## src/rtl/mips_pkg.sv

```systemverilog
// Shared encodings for the multicycle MIPS control path: FSM states, opcode/funct
// values, ALU operation codes and datapath mux selects.
package mips_pkg;

  typedef enum logic [3:0] {
    ST_FETCH   = 4'd0,
    ST_DECODE  = 4'd1,
    ST_MEM_ADR = 4'd2,
    ST_MEM_RD  = 4'd3,
    ST_MEM_WB  = 4'd4,
    ST_MEM_WR  = 4'd5,
    ST_R_EX    = 4'd6,
    ST_R_WB    = 4'd7,
    ST_BEQ     = 4'd8,
    ST_JMP     = 4'd9,
    ST_I_EX    = 4'd10,
    ST_I_WB    = 4'd11
  } state_e;

  localparam logic [5:0] OP_RTYPE = 6'b000000;
  localparam logic [5:0] OP_LW    = 6'b100011;
  localparam logic [5:0] OP_SW    = 6'b101011;
  localparam logic [5:0] OP_BEQ   = 6'b000100;
  localparam logic [5:0] OP_J     = 6'b000010;
  localparam logic [5:0] OP_ADDI  = 6'b001000;
  localparam logic [5:0] OP_ORI   = 6'b001101;
  localparam logic [5:0] OP_LUI   = 6'b001111;

  localparam logic [5:0] FN_ADD = 6'b100000;
  localparam logic [5:0] FN_SUB = 6'b100010;
  localparam logic [5:0] FN_AND = 6'b100100;
  localparam logic [5:0] FN_OR  = 6'b100101;
  localparam logic [5:0] FN_SLT = 6'b101010;

  localparam logic [3:0] ALU_AND = 4'b0000;
  localparam logic [3:0] ALU_OR  = 4'b0001;
  localparam logic [3:0] ALU_ADD = 4'b0010;
  localparam logic [3:0] ALU_SUB = 4'b0110;
  localparam logic [3:0] ALU_SLT = 4'b0111;
  localparam logic [3:0] ALU_LUI = 4'b1000;

  localparam logic [1:0] SRCB_REG    = 2'b00;
  localparam logic [1:0] SRCB_FOUR   = 2'b01;
  localparam logic [1:0] SRCB_IMM    = 2'b10;
  localparam logic [1:0] SRCB_BRANCH = 2'b11;

  localparam logic [1:0] PCSRC_ALU    = 2'b00;
  localparam logic [1:0] PCSRC_ALUOUT = 2'b01;
  localparam logic [1:0] PCSRC_JUMP   = 2'b10;

endpackage

```

## src/rtl/mips_alu_dec.sv

```systemverilog
// ALU operation and immediate-extension decode from FSM state and IR fields.
// Purely combinational, zero latency; no handshake.
module mips_alu_dec
  import mips_pkg::*;
(
  input  state_e      state,
  input  logic [5:0]  opcode,
  input  logic [5:0]  funct,
  output logic [3:0]  alu_ctrl,
  output logic        ext_zero,
  output logic        funct_ok
);

  logic [3:0] r_ctrl;

  always_comb begin
    funct_ok = 1'b1;
    r_ctrl   = ALU_ADD;
    case (funct)
      FN_ADD:  r_ctrl = ALU_ADD;
      FN_SUB:  r_ctrl = ALU_SUB;
      FN_AND:  r_ctrl = ALU_AND;
      FN_OR:   r_ctrl = ALU_OR;
      FN_SLT:  r_ctrl = ALU_SLT;
      default: funct_ok = 1'b0;
    endcase
  end

  always_comb begin
    alu_ctrl = ALU_AND;
    ext_zero = 1'b0;
    case (state)
      ST_FETCH, ST_DECODE, ST_MEM_ADR: alu_ctrl = ALU_ADD;
      ST_R_EX:                         alu_ctrl = r_ctrl;
      ST_BEQ:                          alu_ctrl = ALU_SUB;
      // I_WB keeps the I_EX decode so the ALU result stays stable while it is written back
      ST_I_EX, ST_I_WB: begin
        case (opcode)
          OP_ORI: begin
            alu_ctrl = ALU_OR;
            ext_zero = 1'b1;
          end
          OP_LUI:  alu_ctrl = ALU_LUI;
          default: alu_ctrl = ALU_ADD;
        endcase
      end
      default: ;
    endcase
  end

endmodule

```

## src/rtl/mips_mc_ctrl.sv

```systemverilog
// Multicycle MIPS control FSM: lw 5, sw/R/I 4, beq/j 3 cycles with memory ready.
// FETCH, MEM_RD and MEM_WR hold their strobes until mem_ready; other states never stall.
module mips_mc_ctrl
  import mips_pkg::*;
#(
  parameter int MEM_HS = 1,
  parameter int CNT_W  = 32
) (
  input  logic             clk,
  input  logic             PcReSet,
  input  logic [5:0]       opcode,
  input  logic [5:0]       funct,
  input  logic             zero,
  input  logic             mem_ready,
  output logic             pc_en,
  output logic             iord,
  output logic             mem_rd,
  output logic             mem_wr,
  output logic             ir_wr,
  output logic             reg_dst,
  output logic             mem_to_reg,
  output logic             reg_wr,
  output logic             alu_src_a,
  output logic [1:0]       alu_src_b,
  output logic             ext_zero,
  output logic [3:0]       alu_ctrl,
  output logic [1:0]       pc_src,
  output logic [3:0]       state,
  output logic             illegal,
  output logic [CNT_W-1:0] instret
);

  localparam bit USE_READY = (MEM_HS != 0);

  state_e           state_q, state_d;
  logic [CNT_W-1:0] instret_q, instret_d;
  logic             mem_ok, funct_ok, pc_write, branch, retire;

  assign mem_ok = mem_ready | ~USE_READY;

  mips_alu_dec u_alu_dec (
    .state    (state_q),
    .opcode   (opcode),
    .funct    (funct),
    .alu_ctrl (alu_ctrl),
    .ext_zero (ext_zero),
    .funct_ok (funct_ok)
  );

  always_comb begin
    state_d    = state_q;
    pc_write   = 1'b0;
    branch     = 1'b0;
    retire     = 1'b0;
    iord       = 1'b0;
    mem_rd     = 1'b0;
    mem_wr     = 1'b0;
    ir_wr      = 1'b0;
    reg_dst    = 1'b0;
    mem_to_reg = 1'b0;
    reg_wr     = 1'b0;
    alu_src_a  = 1'b0;
    alu_src_b  = SRCB_REG;
    pc_src     = PCSRC_ALU;
    illegal    = 1'b0;

    case (state_q)
      ST_FETCH: begin
        mem_rd    = 1'b1;
        alu_src_b = SRCB_FOUR;
        if (mem_ok) begin
          ir_wr    = 1'b1;
          pc_write = 1'b1;
          state_d  = ST_DECODE;
        end
      end
      ST_DECODE: begin
        alu_src_b = SRCB_BRANCH;
        case (opcode)
          OP_RTYPE: begin
            if (funct_ok) state_d = ST_R_EX;
            else begin
              illegal = 1'b1;
              state_d = ST_FETCH;
            end
          end
          OP_LW, OP_SW:              state_d = ST_MEM_ADR;
          OP_BEQ:                    state_d = ST_BEQ;
          OP_J:                      state_d = ST_JMP;
          OP_ADDI, OP_ORI, OP_LUI:   state_d = ST_I_EX;
          default: begin
            illegal = 1'b1;
            state_d = ST_FETCH;
          end
        endcase
      end
      ST_MEM_ADR: begin
        alu_src_a = 1'b1;
        alu_src_b = SRCB_IMM;
        state_d   = (opcode == OP_LW) ? ST_MEM_RD : ST_MEM_WR;
      end
      ST_MEM_RD: begin
        mem_rd = 1'b1;
        iord   = 1'b1;
        if (mem_ok) state_d = ST_MEM_WB;
      end
      ST_MEM_WB: begin
        reg_wr     = 1'b1;
        mem_to_reg = 1'b1;
        retire     = 1'b1;
        state_d    = ST_FETCH;
      end
      ST_MEM_WR: begin
        mem_wr = 1'b1;
        iord   = 1'b1;
        if (mem_ok) begin
          retire  = 1'b1;
          state_d = ST_FETCH;
        end
      end
      ST_R_EX: begin
        alu_src_a = 1'b1;
        state_d   = ST_R_WB;
      end
      ST_R_WB: begin
        reg_wr  = 1'b1;
        reg_dst = 1'b1;
        retire  = 1'b1;
        state_d = ST_FETCH;
      end
      ST_BEQ: begin
        alu_src_a = 1'b1;
        pc_src    = PCSRC_ALUOUT;
        branch    = 1'b1;
        retire    = 1'b1;
        state_d   = ST_FETCH;
      end
      ST_JMP: begin
        pc_src   = PCSRC_JUMP;
        pc_write = 1'b1;
        retire   = 1'b1;
        state_d  = ST_FETCH;
      end
      ST_I_EX: begin
        alu_src_a = 1'b1;
        alu_src_b = SRCB_IMM;
        state_d   = ST_I_WB;
      end
      ST_I_WB: begin
        reg_wr  = 1'b1;
        retire  = 1'b1;
        state_d = ST_FETCH;
      end
      default: state_d = ST_FETCH;
    endcase

    pc_en     = pc_write | (branch & zero);
    instret_d = retire ? instret_q + CNT_W'(1) : instret_q;

    // Reset aborts whatever is in flight: no strobe may reach the datapath this cycle
    if (PcReSet) begin
      pc_en   = 1'b0;
      mem_rd  = 1'b0;
      mem_wr  = 1'b0;
      ir_wr   = 1'b0;
      reg_wr  = 1'b0;
      illegal = 1'b0;
    end
  end

  always_ff @(posedge clk) begin
    if (PcReSet) begin
      state_q   <= ST_FETCH;
      instret_q <= '0;
    end else begin
      state_q   <= state_d;
      instret_q <= instret_d;
    end
  end

  assign state   = state_q;
  assign instret = instret_q;

endmodule

```

## config.mk

```make
export PLATFORM = asap7
export DESIGN_NAME = mips_mc_ctrl
export DESIGN_NICKNAME = d
export VERILOG_FILES = /design/src/rtl/mips_pkg.sv /design/src/rtl/mips_alu_dec.sv /design/src/rtl/mips_mc_ctrl.sv
export SDC_FILE = /design/constraint.sdc
export NUM_CORES = 1
export LEC_CHECK = 0
export BUFFER_PORTS_ARGS = -buffer_cell BUFx4_ASAP7_75t_R
export CAP_MARGIN = 20
export CORE_ASPECT_RATIO = 0.75
export CORE_MARGIN = 2
export CORE_UTILIZATION = 42
export CORNER = TC
export DETAILED_ROUTE_END_ITERATION = 10
export PLACE_DENSITY = 0.73
export SLEW_MARGIN = 20
export SYNTH_ARGS = -nofsm -noshare
export SYNTH_HDL_FRONTEND = slang
export SYNTH_HIERARCHICAL = 1
export SYNTH_MINIMUM_KEEP_SIZE = 0
export SYNTH_SLANG_ARGS = --single-unit
```

## constraint.sdc

```tcl
# times in ps, capacitances in fF
create_clock -name clk -period 410 [get_ports clk]
set_input_delay 20.5 -clock clk [delete_from_list [all_inputs] [get_ports clk]]
set_output_delay 20.5 -clock clk [all_outputs]
set_load 2 [all_outputs]
```

==> flow_summary.json, run 1 <==
{
  "wl_m2_um": 383,
  "cts_sinks": 36,
  "synth_nets": 369,
  "reg2regPathDepth": 4,
  "postRouteAntennaNets": 0,
  "drive_above_1_share": 0.406,
  "timing_hold_violations_final": 0,
  "drc": 0,
  "ir_drop_uv": 2110,
  "vias": 3517,
  "routed_via_density": 7.39,
  "synthesis.area_um2": 41.6,
  "grt_max_degree": 32,
  "first_iter_violations": 105,
  "setup_viol": 0,
  "post-route-util": 0.526,
  "worstHoldPathType": "primary input to register",
  "power.total_mw": 0.318,
  "synth_cell_type_count": 38,
  "wl_m3_um": 461,
  "hold_end": "state[1]",
  "cp-start-kind": "register",
  "clk_path_buf_depth": 2,
  "grt_pass1_vias": 3138,
  "wl_um": 999,
  "rsz0062_at_grt": "no",
  "dp.cells": 467,
  "required_ps": 390,
  "final_cells": 476,
  "r2r-end": "instret[19]",
  "worstPathArrival_ps": 329,
  "die_area_um2": 195,
  "cap_violations": 0,
  "track_usage": 0.0601,
  "critPathLaunch": "state[0]",
  "firstDrtPassIters": 4,
  "finalMaxSlewViolations": 0,
  "die_h_um": 12.6,
  "cp_max_fo": 15,
  "nNetsFinal": 429,
  "area_delta_synth_final_pct": 20.7,
  "path_clk_slew_ps": 23,
  "holdPathStages": 3,
  "p_leak_nw": 49.4,
  "setup_ws_ps": 60.7,
  "cts_tree": "built",
  "hpwl_um": 746,
  "hold_start": "mem_ready",
  "antenna_cells": 0,
  "fin_tns_setup_ps": 0,
  "finalCriticalPeriod_ps": 349,
  "relSlewSlack": 0.618,
  "seq_area_frac_synth": 0.252,
  "routabilityCongestion": 0.549,
  "worst-setup-path-type": "register to output port",
  "grt_pass1_wl_mm": 1.59,
  "htree_levels": 2,
  "finalCritPeriodShare": 0.852,
  "core_area_um2": 95.4,
  "fillers": 507,
  "detail_route.wl_per_cell_um": 2.10,
  "reg2reg_slack_ps": 87,
  "syn_area_per_cell_um2": 0.118,
  "outcome": "complete, no violations",
  "cp-end-kind": "output port",
  "fin_skew_ps": 3.80,
  "synth_seq_cells": 36,
  "worstReg2RegStart": "state[0]",
  "num_io_pins": 71,
  "cts_root_buf": "BUFx4",
  "layout_common_cells": "75 x BUFx4, 58 x INVx1, 36 x DFFHQNx1, 25 x OR4x1, 22 x AND3x1",
  "cts_buffers": 5,
  "worst_pin_slew_ps": 122,
  "initial_core_util": 0.436,
  "pwr_density_cell_nw_per_um2": 6340,
  "die_x_um": 15.5,
  "clk_latency_ps": 56,
  "final_common_cell": "BUFx4",
  "pre_cts_ws_ps": 90.0,
  "fmax_mhz": 2860,
  "io_buffer_count": 70,
  "m4_length_um": 107,
  "syn_inst": 353,
  "grt_overflow": 0,
  "yosysWarnings": 33,
  "row_count": 31
}
[sequential cells by signal, indices dropped and copies added (netlist names)]
signal / cells
instret: 32
state: 4
[cells by family after synthesis]
group,Yosys count,share of synthesized area
compound gates,73,0.254
flops,36,0.252
buf+inv,90,0.120
fa+ha+maj,2,0.00666
xor+xnor,5,0.0193
simple gates,147,0.348
[how the worst max path moves through the flow]
stage                   to  slack, ps  cells after the start
3_3_place_gp   instret[25]         94                      4
2_1_floorplan  instret[21]        119                      6
5_1_grt            illegal         51                      6
3_5_place_dp   instret[25]         90                      4
4_1_cts            illegal         61                      6
6_report           illegal         61                      6
[critical path: stages (launching register included)]
cell and delay [ps]:
DFFHQNx1 95, INVx2 20, BUFx3 30, AND2x2 31, AND5x1 42, OA211x2 27, BUFx4 25
[cells in the mapped netlist]
| library cell | n | area (um^2) |
|---|---|---|
| OA211x2 | 13 | 1.52 |
| DFFHQNx1 | 36 | 10.5 |
| MAJx2 | 1 | 0.131 |
| AOI22x1 | 1 | 0.146 |
| MAJx3 | 1 | 0.146 |
| NOR2x1 | 18 | 1.57 |
| AND3x1 | 22 | 1.92 |
| AND5x1 | 8 | 0.933 |
| AO222x2 | 1 | 0.175 |
| INVx1 | 58 | 2.54 |
| OAI21x1 | 5 | 0.583 |
| AND4x2 | 1 | 0.117 |
| OR5x1 | 10 | 1.17 |
| AO21x1 | 10 | 0.875 |
| INVx2 | 8 | 0.467 |
| OR3x1 | 21 | 1.84 |
| OR4x1 | 25 | 2.55 |
| AND5x2 | 1 | 0.292 |
| BUFx2 | 16 | 1.17 |
| AOI21x1 | 4 | 0.467 |
| NOR3x1 | 4 | 0.642 |
| AO33x2 | 1 | 0.146 |
| AND2x2 | 8 | 0.700 |
| AOI211x1 | 5 | 0.875 |
| AOI221x1 | 1 | 0.204 |
| OA21x2 | 11 | 1.12 |
| AND4x1 | 11 | 1.12 |
| NAND2x1 | 5 | 0.437 |
| XNOR2x2 | 5 | 0.802 |
| OR2x2 | 11 | 0.962 |
| AO21x2 | 1 | 0.102 |
| BUFx3 | 6 | 0.525 |
| AO31x2 | 10 | 2.33 |
| OR3x2 | 2 | 0.204 |
| BUFx6f | 2 | 0.292 |
| AO221x1 | 1 | 0.146 |
| AO32x1 | 1 | 0.117 |
| OA31x2 | 8 | 1.75 |
[stage by stage]
step / hold slack (ps) / cell area (um^2)
after global routing: 10.1 / 50.2
after global placement: 58.6 / 49.1
after CTS: 7.09 / 50.2
final: 9.08 / 50.2
after floorplan: 34.2 / 41.6
after detailed placement: 58.5 / 49.1
[routing by layer]
layer  track usage  up-vias  share of wire
M1               -     1392              -
M2           0.136     1842           0.38
M3           0.111      233           0.46
M4          0.0255       50           0.11
M5          0.0221        0          0.047
M6               0        0              0
M7               0        -              0
[power breakdown]
part / leakage (nW) / internal, mW / switching [mW]
clock: 1.35 / 0.0468 / 0.0365
sequential: 7.89 / 0.109 / 0.00686
combinational: 40.2 / 0.0541 / 0.0643
[repair_timing]
item / CTS / global route
setup buffers: 0 / 0
endpoints found under the hold margin: 2 / 0
hold buffers: 1 / 0
gates resized for setup: 0 / 0
[layout make-up]
cell class              instances  area (um^2)  area share
flip-flops and latches         36         10.5       0.209
well taps                      62         1.81      0.0360
repair buffers                 77         7.74       0.154
inverters                      66         3.00      0.0598
clock buffers                   8         1.04      0.0206
multi-input cells             227         26.1       0.520
(Power assumes the default switching activity.)
==> run 2: changes to the inputs <==
Settings changed: ABC_AREA set to 1, PLACE_DENSITY 0.73 to 0.75.
Clock period 410 ps to 290 ps, I/O delays scaled along.
==> run 2 against run 1 <==
- non-clock buffer count rose by 24
- sequential share of layout area shrank 3.7 points
- power grew 74%
- wire length is 16% higher
- critical path depth unchanged
- synthesized area up 17%
- global-route usage grew 0.42 points
- largest power group unchanged
- highest routed layer unchanged
==> flow_summary.json, run 2 <==
{
  "seq_area_frac_synth": 0.215,
  "antenna_cells": 0,
  "synthesis.area_um2": 48.8,
  "finalCriticalPeriod_ps": 288,
  "num_io_pins": 71,
  "worstReg2RegStart": "state[0]",
  "yosys.area_share.simple": 0.470,
  "worst-setup-path-type": "register to output port",
  "syn_area_per_cell_um2": 0.113,
  "setup_viol": 0,
  "row_count": 33,
  "fmax_mhz": 3470,
  "cts_sinks": 36,
  "initial_core_util": 0.443,
  "path_clk_slew_ps": 26,
  "clk_path_buf_depth": 2,
  "fin_tns_setup_ps": 0,
  "combPwrFrac": 0.459,
  "whs_ps": 7.45,
  "die_x_um": 16.4,
  "relSlewSlack": 0.597,
  "synth_seq_cells": 36,
  "finalCritPeriodShare": 0.993,
  "synth_area_leaders": "DFFHQNx1 22%, NOR2x1 13%, NAND2x1 12%, OAI21x1 8.4%, AOI21x1 6.5%",
  "cts_tree": "built",
  "area_delta_synth_final_pct": 25.4,
  "synth_nets": 449,
  "cts-hold-fix-buffers": 0,
  "cts_root_buf": "BUFx4",
  "required_ps": 276,
  "drive_above_1_share": 0.359,
  "detail_route.wl_per_cell_um": 1.96,
  "power.total_mw": 0.552,
  "pwr_density_cell_nw_per_um2": 9030,
  "reg2regPathDepth": 9,
  "synth_xor_area_frac": 0.0135,
  "cp-end-kind": "output port",
  "firstDrtPassIters": 4,
  "clkPwrFrac": 0.247,
  "finalMaxSlewViolations": 0,
  "routed_via_density": 6.43,
  "grt_overflow": 0,
  "nNetsFinal": 541,
  "worstHoldPathType": "primary input to register",
  "synth_compound_area_frac": 0.199,
  "core_area_um2": 110,
  "vias": 3806,
  "track_usage": 0.0644,
  "seqPwrFrac": 0.294,
  "grt_pass1_vias": 3704,
  "grt_max_degree": 17,
  "timing_hold_violations_final": 0,
  "die_area_um2": 219,
  "worst_pin_slew_ps": 129,
  "cp_max_fo": 4,
  "place_area_um2": 57.8,
  "dp.cells": 571,
  "first_iter_violations": 59,
  "p_switching_mw": 0.199,
  "yosysTopAreaCellShare": 0.215,
  "rsz0062_at_grt": "yes",
  "pre_cts_ws_ps": -7.59,
  "syn_inst": 433,
  "switching_share": 0.360,
  "synth_comb_area_leader": "simple AND/OR/NAND/NOR gates",
  "post-route-util": 0.555,
  "hpwl_um": 954,
  "cp-start-kind": "register",
  "yosysMostFrequentCell": "NOR2x1",
  "r2r-end": "instret[16]",
  "drc": 0,
  "final_common_cell": "BUFx4",
  "worstPathArrival_ps": 274,
  "worstSetupEndpoint": "pc_en",
  "p_int_mw": 0.353,
  "synthArstFlopShare": 0,
  "synthAdderAreaFrac": 0,
  "io_buffer_count": 70,
  "routabilityCongestion": 0.605,
  "netlist_top_cells_count": "70 x NOR2x1, 69 x NAND2x1, 55 x INVx1",
  "cts_buffers": 5,
  "largest_register_ffs": 32,
  "yosysTopAreaCell": "DFFHQNx1",
  "p_leak_nw": 61.2,
  "wl_mm": 1.16,
  "htree_levels": 2,
  "fillers": 580,
  "layout_common_cells": "74 x BUFx4, 68 x NOR2x1, 66 x NAND2x1, 52 x INVx1, 35 x OAI21x1",
  "synth_flop_cell": "DFFHQNx1",
  "setup_ws_ps": 1.95,
  "reg2reg_slack_ps": 7,
  "fin_skew_ps": 4.35,
  "postRouteAntennaNets": 0,
  "cap_violations": 0,
  "yosysWarnings": 33,
  "synth_cell_type_count": 31,
  "outcome": "complete, no violations",
  "final_cells": 592,
  "grt_pass1_wl_mm": 1.83,
  "clk_latency_ps": 58,
  "die_h_um": 13.3,
  "critPathLaunch": "state[1]",
  "design_area_um2": 61.2,
  "ir_drop_uv": 2850
}
-- run 2: cell count changes in the layout (fill, tap and decap cells not counted), sizes merged, moves of 13 or more --
cell,delta
NAND2,+69
OA211,-13
OR3,-19
NOR2,+61
BUF,+23
OAI21,+30
AOI21,+23
OR4,-25
-- run 2: critical path, stage by stage (launching register included) --
cell	delay (ps)
DFFHQNx2	71
BUFx6f	26
BUFx6f	18
AND3x4	29
AND4x1	32
AO21x1	20
BUFx4f	19
-- run 2: metal layers --
| metal | GRT usage | wire [um] | up-vias |
|---|---|---|---|
| M7 | 0 | 0 | - |
| M6 | 0 | 0 | 0 |
| M5 | 0.0187 | 55 | 0 |
| M4 | 0.0234 | 108 | 68 |
| M3 | 0.130 | 562 | 190 |
| M2 | 0.140 | 433 | 2008 |
| M1 | - | - | 1540 |
-- run 2: timing repair --
action,CTS,global route
gates resized for setup,10,14
setup buffers,7,5
pin swaps,2,4
setup endpoints to repair,16,18
cloned,0,1
-- run 2: layout make-up --
class	count	area, um^2	area share
Inverter	66	3.19	0.0522
Multi-Input combinational cell	315	33.8	0.552
Sequential cell	36	10.5	0.172
Tap cell	66	1.92	0.0315
Clock buffer	7	1.15	0.0188
Timing Repair Buffer	101	10.5	0.172
Clock inverter	1	0.0729	0.00119
-- run 2: worst min-delay path by stage --
stage,endpoint,from,cells past startpoint
4_1_cts,state[0],mem_ready,3
3_5_place_dp,instret[5],instret[5],1
3_3_place_gp,instret[5],instret[5],1
2_1_floorplan,state[2],opcode[3],3
6_report,state[2],opcode[3],4
5_1_grt,state[0],mem_ready,3
-- run 2: cell families after synthesis --
logic type,Yosys count
buffers and inverters,82
DFF,36
AOI/OAI and AO/OA,85
and+or+nand+nor,226
xor gates and xnor gates,4
-- run 2: power groups by stage --
stage	Clock [mW]	Sequential (mW)	Combinational, mW
finish	0.136	0.162	0.253
global route	0.141	0.163	0.265
CTS	0.137	0.161	0.233
detailed placement	0	0.170	0.211
global placement	0	0.170	0.210
floorplan	0	0.164	0.164
==> run 3: changes to the inputs <==
Settings changed: BUFFER_PORTS_ARGS -buffer_cell BUFx4_ASAP7_75t_R to unset, CELL_PAD_IN_SITES_DETAIL_PLACEMENT set to 1, CELL_PAD_IN_SITES_GLOBAL_PLACEMENT set to 2, CORE_UTILIZATION 42 to 36, DONT_BUFFER_PORTS set to 1, PLACE_DENSITY 0.75 to 0.87.
==> run 3 against run 2 <==
- utilization decreased by 14 points
- flip-flop and latch count unchanged
- largest power group unchanged
- die area increased by 12%
- critical path type unchanged
- clock skew decreased by 0.74 ps
==> flow_summary.json, run 3 (synthesis results as in run 2) <==
{
  "die_h_um": 14.1,
  "whs_ps": 4.06,
  "cp-end-kind": "output port",
  "path_clk_slew_ps": 25,
  "multiInputGateArea_um2": 33.5,
  "relSlewSlack": 0.741,
  "largest_register_ffs": 32,
  "postRouteAntennaNets": 0,
  "clk_latency_ps": 58,
  "pre_cts_ws_ps": -4.83,
  "cts_sinks": 36,
  "track_usage": 0.0578,
  "nNetsFinal": 485,
  "wl_mm": 1.21,
  "cp-start-kind": "register",
  "setup_ws_ps": 8.31,
  "layout_common_cells": "70 x NOR2x1, 68 x NAND2x1, 54 x INVx1, 35 x OAI21x1, 34 x DFFHQNx1",
  "drc": 0,
  "design_area_um2": 54.3,
  "grt_pass1_vias": 3472,
  "place_area_um2": 51.0,
  "ir_drop_uv": 2220,
  "grt_pass1_wl_mm": 1.81,
  "core_area_um2": 130,
  "outcome": "complete, no violations",
  "clk_path_buf_depth": 2,
  "cts_root_buf": "BUFx4",
  "fmax_mhz": 3550,
  "finalCritPeriodShare": 0.971,
  "worstPathArrival_ps": 267,
  "routed_via_density": 6.68,
  "p_leak_nw": 46.8,
  "num_io_pins": 71,
  "finalCriticalPeriod_ps": 282,
  "antenna_cells": 0,
  "hpwl_um": 968,
  "cts_buffers": 5,
  "die_area_um2": 246,
  "grt_overflow": 0,
  "fin_tns_setup_ps": 0,
  "row_count": 36,
  "final_common_cell": "NOR2x1",
  "routabilityCongestion": 0.601,
  "worst_pin_slew_ps": 82.8,
  "first_iter_violations": 45,
  "detail_route.wl_per_cell_um": 2.23,
  "power.total_mw": 0.488,
  "fillers": 857,
  "area_delta_synth_final_pct": 11.4,
  "rsz0062_at_grt": "yes",
  "drive_above_1_share": 0.274,
  "cts_tree": "built",
  "cp_max_fo": 5,
  "die_x_um": 17.4,
  "io_buffer_count": 0,
  "pwr_density_cell_nw_per_um2": 8980,
  "worstHoldPathType": "primary input to register",
  "timing_hold_violations_final": 0,
  "required_ps": 276,
  "htree_levels": 2,
  "setup_viol": 0,
  "grt_max_degree": 21,
  "seq_area_um2": 10.5,
  "initial_core_util": 0.376,
  "firstDrtPassIters": 4,
  "cap_violations": 0,
  "fin_skew_ps": 3.61,
  "worst-setup-path-type": "register to output port",
  "vias": 3619,
  "finalMaxSlewViolations": 0
}
[run 3: area by class of cell]
cell class | instances | area share
flip-flops and latches | 36 | 0.194
well taps | 72 | 0.0386
multi-input cells | 315 | 0.616
clock inverters | 1 | 0.00188
repair buffers | 45 | 0.0743
inverters | 66 | 0.0582
clock buffers | 7 | 0.0169
[run 3: per-stage QoR]
step | instances | utilization
after floorplan | 433 | -
after global placement | 510 | 0.393
after detailed placement | 510 | 0.393
after CTS | 535 | 0.411
after global routing | 542 | 0.419
final | 542 | 0.419
[run 3: repair_timing]
action,4_1_cts,5_1_grt
setup buffers,0,7
endpoints found under the hold margin,17,0
gates resized for setup,5,6
endpoints found under the setup margin,10,12
pin swaps,0,2
hold buffers,17,0
[run 3: power by group]
group          switching [mW]  internal, mW  leakage [nW]  total [mW]
Combinational           0.124        0.0822          37.5       0.206
Clock                  0.0573        0.0622          1.34       0.119
Sequential            0.00677         0.156          7.99       0.163
[run 3: path summary, 6_finish.rpt]
path                                  from          end  slack [ps]  depth (start not counted)
worst max-delay path              state[0]    alu_src_a           8                          4
worst min-delay path             mem_ready  instret[11]           4                          5
worst max register to register    state[1]   instret[7]           8                          8
worst min register to register  instret[5]   instret[5]          70                          1
[run 3: worst max-delay path, stage by stage (launching register included)]
cell,delay [ps]
DFFHQNx2,73
BUFx3,28
NAND2x1,31
NOR2x1,33
OR3x1,42
[run 3: routing by layer]
metal / GRT usage / wire length [um] / vias to the layer above
M4: 0.0250 / 103 / 58
M6: 0 / 0 / 0
M3: 0.111 / 533 / 182
M1: - / - / 1429
M5: 0.0137 / 62 / 0
M2: 0.131 / 507 / 1950
M7: 0 / 0 / -
